### src/rtl/grid_line_clear_sequencer.sv
// Line-clear sequencer: scans the playfield bottom-up over grid port A, removes full rows,
// compacts the rest downward and zero-fills the top. Define LINE_CLEAR_SCORE_EN for a score output.
module grid_line_clear_sequencer #(
  parameter int unsigned COLS   = 10,
  parameter int unsigned ROWS   = 20,
  parameter int unsigned ADDR_W = 8,
  parameter int unsigned DATA_W = 8
) (
  input  logic              clk,
  input  logic              reset,
  input  logic              start,
  output logic              busy,
  output logic              done,
  output logic [4:0]        lines_cleared,
  output logic              mem_req,
  input  logic              mem_gnt,
  output logic [ADDR_W-1:0] mem_addr,
  output logic [DATA_W-1:0] mem_wdata,
  output logic              mem_we,
  input  logic [DATA_W-1:0] mem_rdata
`ifdef LINE_CLEAR_SCORE_EN
  ,
  output logic [19:0]       score
`endif
);

  localparam int unsigned RowW = $clog2(ROWS);
  localparam int unsigned ColW = $clog2(COLS + 1);

  localparam logic [ADDR_W-1:0] ColsA      = ADDR_W'(COLS);
  localparam logic [ADDR_W-1:0] OneA       = ADDR_W'(1);
  localparam logic [ADDR_W-1:0] BottomBase = ADDR_W'((ROWS - 1) * COLS);
  localparam logic [RowW-1:0]   BottomRow  = RowW'(ROWS - 1);
  localparam logic [RowW-1:0]   OneR       = RowW'(1);
  localparam logic [ColW-1:0]   ColsC      = ColW'(COLS);
  localparam logic [ColW-1:0]   LastCol    = ColW'(COLS - 1);
  localparam logic [ColW-1:0]   OneC       = ColW'(1);

  typedef enum logic [2:0] {
    StIdle,
    StReq,
    StCheck,
    StEval,
    StCopyRd,
    StCopyWr,
    StFill,
    StDone
  } state_e;

  state_e            state_q;
  logic [RowW-1:0]   src_row_q, dst_row_q;
  logic [ADDR_W-1:0] src_base_q, dst_base_q;
  logic [ADDR_W-1:0] addr_q;
  logic [ColW-1:0]   col_q;  // column of the read being presented (CHECK) or copied (COPY)
  logic [ColW-1:0]   ret_q;  // number of CHECK read words absorbed so far
  logic              rvld_q; // a granted read was performed last cycle; mem_rdata is valid
  logic              full_q;
  logic [4:0]        count_q;
  logic              req_q, busy_q, done_q;
  logic [4:0]        lines_q;

  logic              granted, stall;
  logic [4:0]        count_inc, end_cnt;
  logic [ADDR_W-1:0] end_top;
  logic              end_scan, go_done;

  assign granted = req_q & mem_gnt;
  assign stall   = req_q & ~mem_gnt;

  assign busy          = busy_q;
  assign done          = done_q;
  assign lines_cleared = lines_q;
  assign mem_req       = req_q;
  assign mem_addr      = addr_q;
  assign mem_we        = granted & ((state_q == StCopyWr) | (state_q == StFill));
  assign mem_wdata     = (state_q == StCopyWr) ? mem_rdata : '0;

  assign count_inc = (count_q == 5'd31) ? count_q : count_q + 5'd1;
  assign end_cnt   = ((state_q == StEval) && full_q) ? count_inc : count_q;

  // Top cell of the fill region: last cell of the lowest row that still needs clearing.
  assign end_top = (state_q == StEval) ? dst_base_q + ColsA - OneA : dst_base_q - OneA;

  // The scan ends when the row just retired was row 0 and the FSM would not copy it.
  assign end_scan = granted && (src_row_q == '0) &&
                    (((state_q == StEval) && (full_q || (src_row_q == dst_row_q))) ||
                     ((state_q == StCopyWr) && (col_q == LastCol)));

  assign go_done = (granted && (state_q == StFill) && (addr_q == '0)) ||
                   (end_scan && (end_cnt == 5'd0));

  always_ff @(posedge clk or posedge reset) begin
    if (reset) begin
      state_q    <= StIdle;
      src_row_q  <= '0;
      dst_row_q  <= '0;
      src_base_q <= '0;
      dst_base_q <= '0;
      addr_q     <= '0;
      col_q      <= '0;
      ret_q      <= '0;
      rvld_q     <= 1'b0;
      full_q     <= 1'b0;
      count_q    <= '0;
      req_q      <= 1'b0;
      busy_q     <= 1'b0;
      done_q     <= 1'b0;
      lines_q    <= '0;
    end else begin
      done_q <= 1'b0;
      case (state_q)
        StIdle: begin
          if (start) begin
            state_q    <= StReq;
            src_row_q  <= BottomRow;
            dst_row_q  <= BottomRow;
            src_base_q <= BottomBase;
            dst_base_q <= BottomBase;
            count_q    <= '0;
            busy_q     <= 1'b1;
            req_q      <= 1'b1;
          end
        end

        StReq: begin
          if (mem_gnt) begin
            state_q <= StCheck;
            addr_q  <= src_base_q;
            col_q   <= '0;
            ret_q   <= '0;
            rvld_q  <= 1'b0;
            full_q  <= 1'b1;
          end
        end

        StCheck: begin
          if (stall) begin
            rvld_q <= 1'b0;
            if (rvld_q) begin
              // Data due this cycle is dropped; resume issuing from that column.
              col_q  <= ret_q;
              addr_q <= src_base_q + ADDR_W'(ret_q);
            end
          end else begin
            if (rvld_q) begin
              full_q <= full_q & (mem_rdata != '0);
              ret_q  <= ret_q + OneC;
              if (ret_q == LastCol) begin
                state_q <= StEval;
              end
            end
            if (col_q != ColsC) begin
              rvld_q <= 1'b1;
              col_q  <= col_q + OneC;
              addr_q <= addr_q + OneA;
            end else begin
              rvld_q <= 1'b0;
            end
          end
        end

        StEval: begin
          if (!stall) begin
            if (full_q || (src_row_q == dst_row_q)) begin
              src_row_q  <= src_row_q - OneR;
              src_base_q <= src_base_q - ColsA;
              addr_q     <= src_base_q - ColsA;
              if (full_q) begin
                count_q <= count_inc;
              end else begin
                dst_row_q  <= dst_row_q - OneR;
                dst_base_q <= dst_base_q - ColsA;
              end
              state_q <= StCheck;
              col_q   <= '0;
              ret_q   <= '0;
              full_q  <= 1'b1;
            end else begin
              state_q <= StCopyRd;
              col_q   <= '0;
              addr_q  <= src_base_q;
            end
          end
        end

        StCopyRd: begin
          if (stall) begin
            rvld_q <= 1'b0;
          end else begin
            state_q <= StCopyWr;
            addr_q  <= dst_base_q + ADDR_W'(col_q);
            rvld_q  <= 1'b1;
          end
        end

        StCopyWr: begin
          if (stall) begin
            // The word to be written is lost with the grant; read it again.
            rvld_q  <= 1'b0;
            state_q <= StCopyRd;
            addr_q  <= src_base_q + ADDR_W'(col_q);
          end else begin
            rvld_q <= 1'b0;
            if (col_q == LastCol) begin
              src_row_q  <= src_row_q - OneR;
              dst_row_q  <= dst_row_q - OneR;
              src_base_q <= src_base_q - ColsA;
              dst_base_q <= dst_base_q - ColsA;
              addr_q     <= src_base_q - ColsA;
              state_q    <= StCheck;
              col_q      <= '0;
              ret_q      <= '0;
              full_q     <= 1'b1;
            end else begin
              state_q <= StCopyRd;
              col_q   <= col_q + OneC;
              addr_q  <= src_base_q + ADDR_W'(col_q + OneC);
            end
          end
        end

        StFill: begin
          if (!stall) begin
            addr_q <= addr_q - OneA;
          end
        end

        StDone: begin
          busy_q  <= 1'b0;
          state_q <= StIdle;
        end

        default: state_q <= StIdle;
      endcase

      if (go_done) begin
        state_q <= StDone;
        done_q  <= 1'b1;
        req_q   <= 1'b0;
        lines_q <= end_cnt;
      end else if (end_scan) begin
        state_q <= StFill;
        addr_q  <= end_top;
      end
    end
  end

`ifdef LINE_CLEAR_SCORE_EN
  logic [10:0] score_inc;
  logic [20:0] score_sum;
  logic [19:0] score_q;

  always_comb begin
    score_inc = 11'd0;
    case (end_cnt)
      5'd0:    score_inc = 11'd0;
      5'd1:    score_inc = 11'd40;
      5'd2:    score_inc = 11'd100;
      5'd3:    score_inc = 11'd300;
      default: score_inc = 11'd1200;
    endcase
  end

  assign score_sum = {1'b0, score_q} + {10'd0, score_inc};

  always_ff @(posedge clk or posedge reset) begin
    if (reset) begin
      score_q <= '0;
    end else if (go_done) begin
      score_q <= score_sum[20] ? 20'hFFFFF : score_sum[19:0];
    end
  end

  assign score = score_q;
`endif

endmodule

### config.mk
export PLATFORM = ihp-sg13g2
export DESIGN_NAME = grid_line_clear_sequencer
export DESIGN_NICKNAME = d
export VERILOG_FILES = /design/src/rtl/grid_line_clear_sequencer.sv
export SDC_FILE = /design/constraint.sdc
export NUM_CORES = 1
export LEC_CHECK = 0
export BUFFER_PORTS_ARGS = -buffer_cell sg13g2_buf_2
export CORE_MARGIN = 35
export CORE_UTILIZATION = 35
export DETAILED_ROUTE_END_ITERATION = 8
export GPL_ROUTABILITY_DRIVEN = 1
export GPL_TIMING_DRIVEN = 1
export PLACE_DENSITY_LB_ADDON = 0.08
export SYNTH_ARGS = -nofsm -noshare
export SYNTH_HDL_FRONTEND = slang
export SYNTH_SLANG_ARGS = --single-unit
### constraint.sdc
create_clock -name clk -period 1.71 [get_ports clk]
set_input_delay 0.0855 -clock clk [delete_from_list [all_inputs] [get_ports clk]]
set_output_delay 0.0855 -clock clk [all_outputs]
set_load 0.05 [all_outputs]
==> results of run 1 <==
cells by family after synthesis:
logic type      after synthesis  synth area share [%]
compound gates              242                  24.5
xor+xnor                     39                  5.68
buf+inv                     110                  11.2
flops                        58                  28.5
mux                          12                  2.18
simple gates                306                  27.9
per-layer routing:
layer	part of all wire (%)	vias up
Metal1	-	3019
Metal2	49	2901
Metal3	46	248
Metal4	5.8	4
Metal5	0.044	-
worst paths after layout:
kind                                               from  depth (start not counted)  slack [ns]                           end
hold reg to reg            lines_cleared[2]$_DFFE_PP0P_                          2        0.29  lines_cleared[2]$_DFFE_PP0P_
setup reg to reg                  mem_addr[3]$_DFF_PP0_                          7        0.08         mem_addr[4]$_DFF_PP0_
hold / removal                             mem_rdata[7]                          5        0.09            full_q$_DFFE_PP0P_
min in group asynchronous                         reset                          2        0.11        count_q[4]$_DFFE_PP0P_
max in group asynchronous                         reset                          4        1.10           mem_req$_DFFE_PP0P_
setup / recovery                  mem_addr[3]$_DFF_PP0_                          7        0.08         mem_addr[4]$_DFF_PP0_
layout make-up:
type | instances | area [sq um]
fill | 1756 | 15900
multi-input combinational | 599 | 6040
sequential | 58 | 2850
timing repair buffer | 185 | 1590
clock buffer | 17 | 749
inverter | 36 | 201
clock inverter | 6 | 32.7
power groups by stage:
stage / combinational, mW / sequential [mW] / clock [mW]
after detailed placement: 3.65 / 2.68 / 0
after floorplan: 2.78 / 2.62 / 0
final: 3.88 / 2.68 / 1.99
after global routing: 4.24 / 2.73 / 2.08
after global placement: 3.66 / 2.68 / 0
after CTS: 3.67 / 2.66 / 2.01
cells in the final DEF, fill, tap and decap left out, types with 6 or more instances in the layout:
cell | netlist | layout
xor2_1 | 9 | 9
nand2_1 | 60 | 59
or2_1 | 8 | 8
nor2_1 | 70 | 69
a21o_1 | 18 | 18
dfrbpq_1 | 58 | 52
a221oi_1 | 22 | 22
inv_1 | 35 | 41
nand3_1 | 35 | 35
nand2b_1 | 9 | 9
nand2_2 | 5 | 6
buf_2 | 25 | 65
buf_1 | 23 | 107
buf_4 | 17 | 9
o21ai_1 | 103 | 103
nand4_1 | 17 | 17
nor3_1 | 14 | 13
dfrbpq_2 | 0 | 6
nor4_1 | 12 | 11
nor2b_1 | 15 | 14
nand3b_1 | 7 | 7
xnor2_1 | 30 | 30
a22oi_1 | 32 | 32
mux2_1 | 12 | 12
and2_1 | 28 | 27
and3_1 | 6 | 6
a21oi_1 | 67 | 66
buf_16 | 3 | 16
per-stage QoR:
step | area, sq um | TNS [ns] | cells
floorplan | 9970 | 0 | 767
global placement | 10300 | -0.0685 | 855
detailed placement | 10300 | -0.0973 | 855
CTS | 11200 | 0 | 887
global route | 11500 | -0.00333 | 901
finish | 11500 | 0 | 901
worst reg2reg max path, stage delays in order (launching register included):
cell	delay (ns)
dfrbpq_1	0.25
nor2_1	0.22
nand4_1	0.17
a221oi_1	0.26
a21o_1	0.17
and4_1	0.16
nand4_1	0.14
mux2_1	0.14
sequential cells by signal, indices dropped and copies added (netlist names), 3 cells and up:
register       count
dst_row_q          5
dst_base_q         7
mem_addr           8
ret_q              4
col_q              4
src_row_q          5
src_base_q         7
lines_cleared      5
state_q            3
count_q            5
what timing repair did:
action / CTS / global route
resized for setup: 5 / 32
endpoints found under the setup margin: 16 / 56
cloned: 0 / 0
setup buffers: 9 / 15
pin swaps: 4 / 15
hold buffers: 0 / 0
==> results.cfg, run 1 <==
[pwr]
total_power_mw = 8.54
power_leakage_nw = 1050
power_frac_seq_pct = 31.4
powerDensity_mw_per_mm2 = 745
combinationalPowerShare_pct = 45.4
p_clk_share_pct = 23.2
irDropWorstVdd_v = 0.0120
p_sw_mw = 3.34
p_int_mw = 5.20
swShare_pct = 39.1

[setup_path]
worstPathRequired_ns = 1.88
cp-end-kind = flip-flop
max_stage_delay_ns = 0.26
startpoint_type = flip-flop
path_common_cell = nand4_1
crit_fanout = 8
cp_top_family = simple AND/OR/NAND/NOR gates
crit_chain = nor2_1, nand4_1, a221oi_1, a21o_1, and4_1, nand4_1, mux2_1
critPathBufInv = 0
crit_type = flip-flop to flip-flop
arrival_ns = 1.80
slowest_stage = a221oi_1

[timing]
period_share_pct = 95.2
tightest_slew_ns = 0.415
period_needed_ns = 1.63
fin_skew_ns = 0.0153
holdWs_ns = 0.0917
setup_violations = 0
max_freq_mhz = 614
slew_viol_final = 0
slew_headroom_pct = 83.4
hold_violations = 0
fanout_violations = 1
setup_slack_ns = 0.0819

[die]
core_sq_mm = 0.0274
die-area_sq_mm = 0.0570
num_tap_cells = 0
chipHeight_um = 239
die_x_um = 239
io_pins = 37
start_util_pct = 36.4
row_count = 43

[global_route]
metal2_usage_pct = 15.5
metal3_usage_pct = 11.1
grt.busiest_layer = Metal2
grt_pass1_vias = 6061
grt_usage_pct = 6.63
grt_pass1_wl_mm = 43.1
grt_use_metal4_pct = 0.424
antenna_found_initial = 0
grt_overflow = 0
grt_start_max_net_pins = 17

[drt]
wl_metal3_mm = 13.3
drtAntennaViolNets = 0
metal2Wirelength_mm = 14.2
drt_iter0_markers = 380
drc = 0
post_drt_wl_per_cell_um = 32.5
wl_metal4_mm = 1.71
firstDrtPassIters = 4
num_vias = 6172
viasPerCell = 6.85
totalWireLength_mm = 29.3

[flow_run]
cap_violations = 0

[synth]
ys_warn_count = 1
yosysSeqAreaShare_pct = 28.5
yosysMostFrequentCell = o21ai_1
synth_top_area_share_pct = 28.5
yosysTopAreaCell = dfrbpq_1
ys_seq_elements = 58
avgSynthCellArea_sq_um = 13.0
netlist_area_sq_mm = 0.00997
ys_top_cells_by_area = dfrbpq_1 (29%), o21ai_1 (9.4%), a21oi_1 (6.1%), nor2_1 (5.1%), nand2_1 (4.4%)
synth_cells = 767
syn-num-nets = 779
yosys.cell_types.count = 37
synth_ff_type = dfrbpq_1
synthTopCellsByCount = o21ai_1 (103), nor2_1 (70), a21oi_1 (67)

[worst_hold_path]
min_path_type = primary input to flip-flop

[clock_tree]
htree_levels = 4
cts_made_buffers = 17
tritoncts = done
clk_pin_slew_ns = 0.03
clk_root_buffer_cell = buf_8
clk_latency_ns = 0.30
cts_max_path_buffers = 2
cts_sinks = 58

[finish]
antennaDiodeCount = 0
layout.nets = 909
finish.utilization_pct = 41.9
syn2layout_area_growth_pct = 15.1
drive_gt1_share_pct = 14.0

[placement]
routabilityCongestion = 0.505
port_buffers = 36
hpwl_mm = 23.8
place_ws_ns = -0.0446

[status]
violations = max-fanout violations
status = complete, but fails checks
Power figures use the tool's default switching activity.
==> inputs of run 2 (changes only) <==
--- a/config.mk
+++ b/config.mk
@@ -7,7 +7,7 @@
 export LEC_CHECK = 0
 export BUFFER_PORTS_ARGS = -buffer_cell sg13g2_buf_2
 export CORE_MARGIN = 35
-export CORE_UTILIZATION = 35
+export CORE_UTILIZATION = 48
 export DETAILED_ROUTE_END_ITERATION = 8
 export GPL_ROUTABILITY_DRIVEN = 1
 export GPL_TIMING_DRIVEN = 1
==> run 2 against run 1 <==
Net effect: the run still ends with max-fanout violations unresolved; sequential power about the same; setup slack worse by 0.017 ns; sequential cell count unchanged; largest cell class unchanged; largest power group unchanged.
==> results.cfg, run 2 (synthesis gave the netlist of run 1 again) <==
[drt]
firstDrtPassIters = 5
drt_iter0_markers = 622
drtAntennaViolNets = 0
viasPerCell = 7.07
drc = 0
num_vias = 6332
post_drt_wl_per_cell_um = 30.8
totalWireLength_mm = 27.5

[clock_tree]
cts_sinks = 58
htree_levels = 4
tritoncts = done
hold_buffers = 0
cts_max_path_buffers = 2
clk_latency_ns = 0.29
clk_root_buffer_cell = buf_8
cts_made_buffers = 17
clk_pin_slew_ns = 0.03

[finish]
largest_reg_flops = 8
final_cell_mix = buf_1 (107), o21ai_1 (103), nor2_1 (68), a21oi_1 (67), buf_2 (67)
syn2layout_area_growth_pct = 13.6
fill_cells = 1171
finalInstanceArea_sq_mm = 0.0113
antennaDiodeCount = 0
layout.nets = 903
area.sequential_sq_mm = 0.00284
multiInputGateArea_sq_mm = 0.00603
drive_gt1_share_pct = 12.8
layout_commonest_cell = buf_1

[placement]
port_buffers = 36
hpwl_mm = 21.8
dpl_cell_area_sq_mm = 0.0103
routabilityCongestion = 0.518

[timing]
period_needed_ns = 1.65
setup_violations = 0
tightest_slew_ns = 0.412
fanout_violations = 1
max_freq_mhz = 608
period_share_pct = 96.2
slew_headroom_pct = 83.6
fin_skew_ns = 0.00365
holdWs_ns = 0.110
slew_viol_final = 0
hold_violations = 0

[setup_path]
crit_fanout = 5
cp-startpoint = mem_addr[3]$_DFF_PP0_
cp-end-kind = flip-flop
reg2reg_to = mem_addr[4]$_DFF_PP0_
worstPathRequired_ns = 1.88
endpoint = mem_addr[4]$_DFF_PP0_
r2r_slack_ns = 0.06
crit_type = flip-flop to flip-flop
timing.rr.start = mem_addr[3]$_DFF_PP0_
arrival_ns = 1.81
r2r_cells = 8
startpoint_type = flip-flop

[pwr]
power_leakage_nw = 613
p_sw_mw = 3.29
p_int_mw = 5.13
p_clk_share_pct = 23.6
total_power_mw = 8.42
powerDensity_mw_per_mm2 = 744
combinationalPowerShare_pct = 44.4
irDropWorstVdd_v = 0.0105
power_frac_seq_pct = 32.0
swShare_pct = 39.1

[die]
die-area_sq_mm = 0.0458
row_count = 37
num_tap_cells = 0
core_sq_mm = 0.0201
start_util_pct = 49.5
io_pins = 37
die_x_um = 214
chipHeight_um = 214

[worst_hold_path]
min_path_type = primary input to async pin

[global_route]
grt_start_max_net_pins = 17
grt_usage_pct = 7.81
grt_pass1_vias = 6018
grt_overflow = 0
grt_pass1_wl_mm = 41.0
antenna_found_initial = 0

[status]
violations = max-fanout violations
status = complete, but fails checks

[flow_run]
cap_violations = 0
[run 2: changes by cell type in the layout (fill, tap and decap cells not counted), moves of 2 or more]
cell,before,now
buf_2,65,67
dfrbpq_1,52,56
buf_8,5,2
buf_4,9,4
dfrbpq_2,6,2
[run 2: power by group through the flow]
stage / Combinational, mW / Sequential [mW] / Clock (mW)
2_1_floorplan: 2.78 / 2.62 / 0
3_3_place_gp: 3.48 / 2.69 / 0
3_5_place_dp: 3.53 / 2.69 / 0
4_1_cts: 3.58 / 2.67 / 2.01
5_1_grt: 4.06 / 2.73 / 2.07
6_report: 3.74 / 2.70 / 1.99
[run 2: worst min-delay path by stage]
stage / endpoint / cells after the start
2_1_floorplan: dst_row_q[4]$_DFFE_PP0P_ / 1
5_1_grt: count_q[3]$_DFFE_PP0P_ / 2
3_5_place_dp: lines_cleared[2]$_DFFE_PP0P_ / 2
6_report: count_q[3]$_DFFE_PP0P_ / 2
4_1_cts: count_q[3]$_DFFE_PP0P_ / 2
3_3_place_gp: lines_cleared[2]$_DFFE_PP0P_ / 2
[run 2: cell type report]
class / instances / area share (%)
multi-input cells: 599 / 53.2
flip-flops and latches: 58 / 25.1
repair buffers: 179 / 13.0
clock buffers: 17 / 6.62
inverters: 36 / 1.78
clock inverters: 6 / 0.289
[run 2: per-layer routing]
layer	global-route usage, %	vias up	routed length [um]
Metal5	0	-	87
Metal2	18.5	2960	13000
Metal4	0.506	12	2110
Metal1	-	3018	-
Metal3	12.8	342	12400
[run 2: what timing repair did]
item / 4_1_cts / 5_1_grt
hold endpoints to repair: 0 / 0
pin swaps: 1 / 16
resized for setup: 5 / 20
endpoints found under the setup margin: 11 / 55
setup buffers: 2 / 17
[run 2: per-stage QoR]
stage / setup TNS [ns] / setup slack (ns) / instances / utilization, %
floorplan: 0 / 0.215 / 767 / -
global placement: 0 / 0.0290 / 852 / 51.2
detailed placement: 0 / 0.0120 / 853 / 51.2
CTS: -0.00311 / -0.00311 / 878 / 55.3
global route: -0.0516 / -0.0327 / 895 / 56.2
finish: 0 / 0.0649 / 895 / 56.2
[run 2: critical path: stages, from the launching register on]
cell and delay, ns:
dfrbpq_1 0.23, buf_1 0.14, nor2_1 0.15, nand4_1 0.15, a221oi_1 0.22, a21o_1 0.17
and4_1 0.16, nand4_1 0.14, mux2_1 0.16
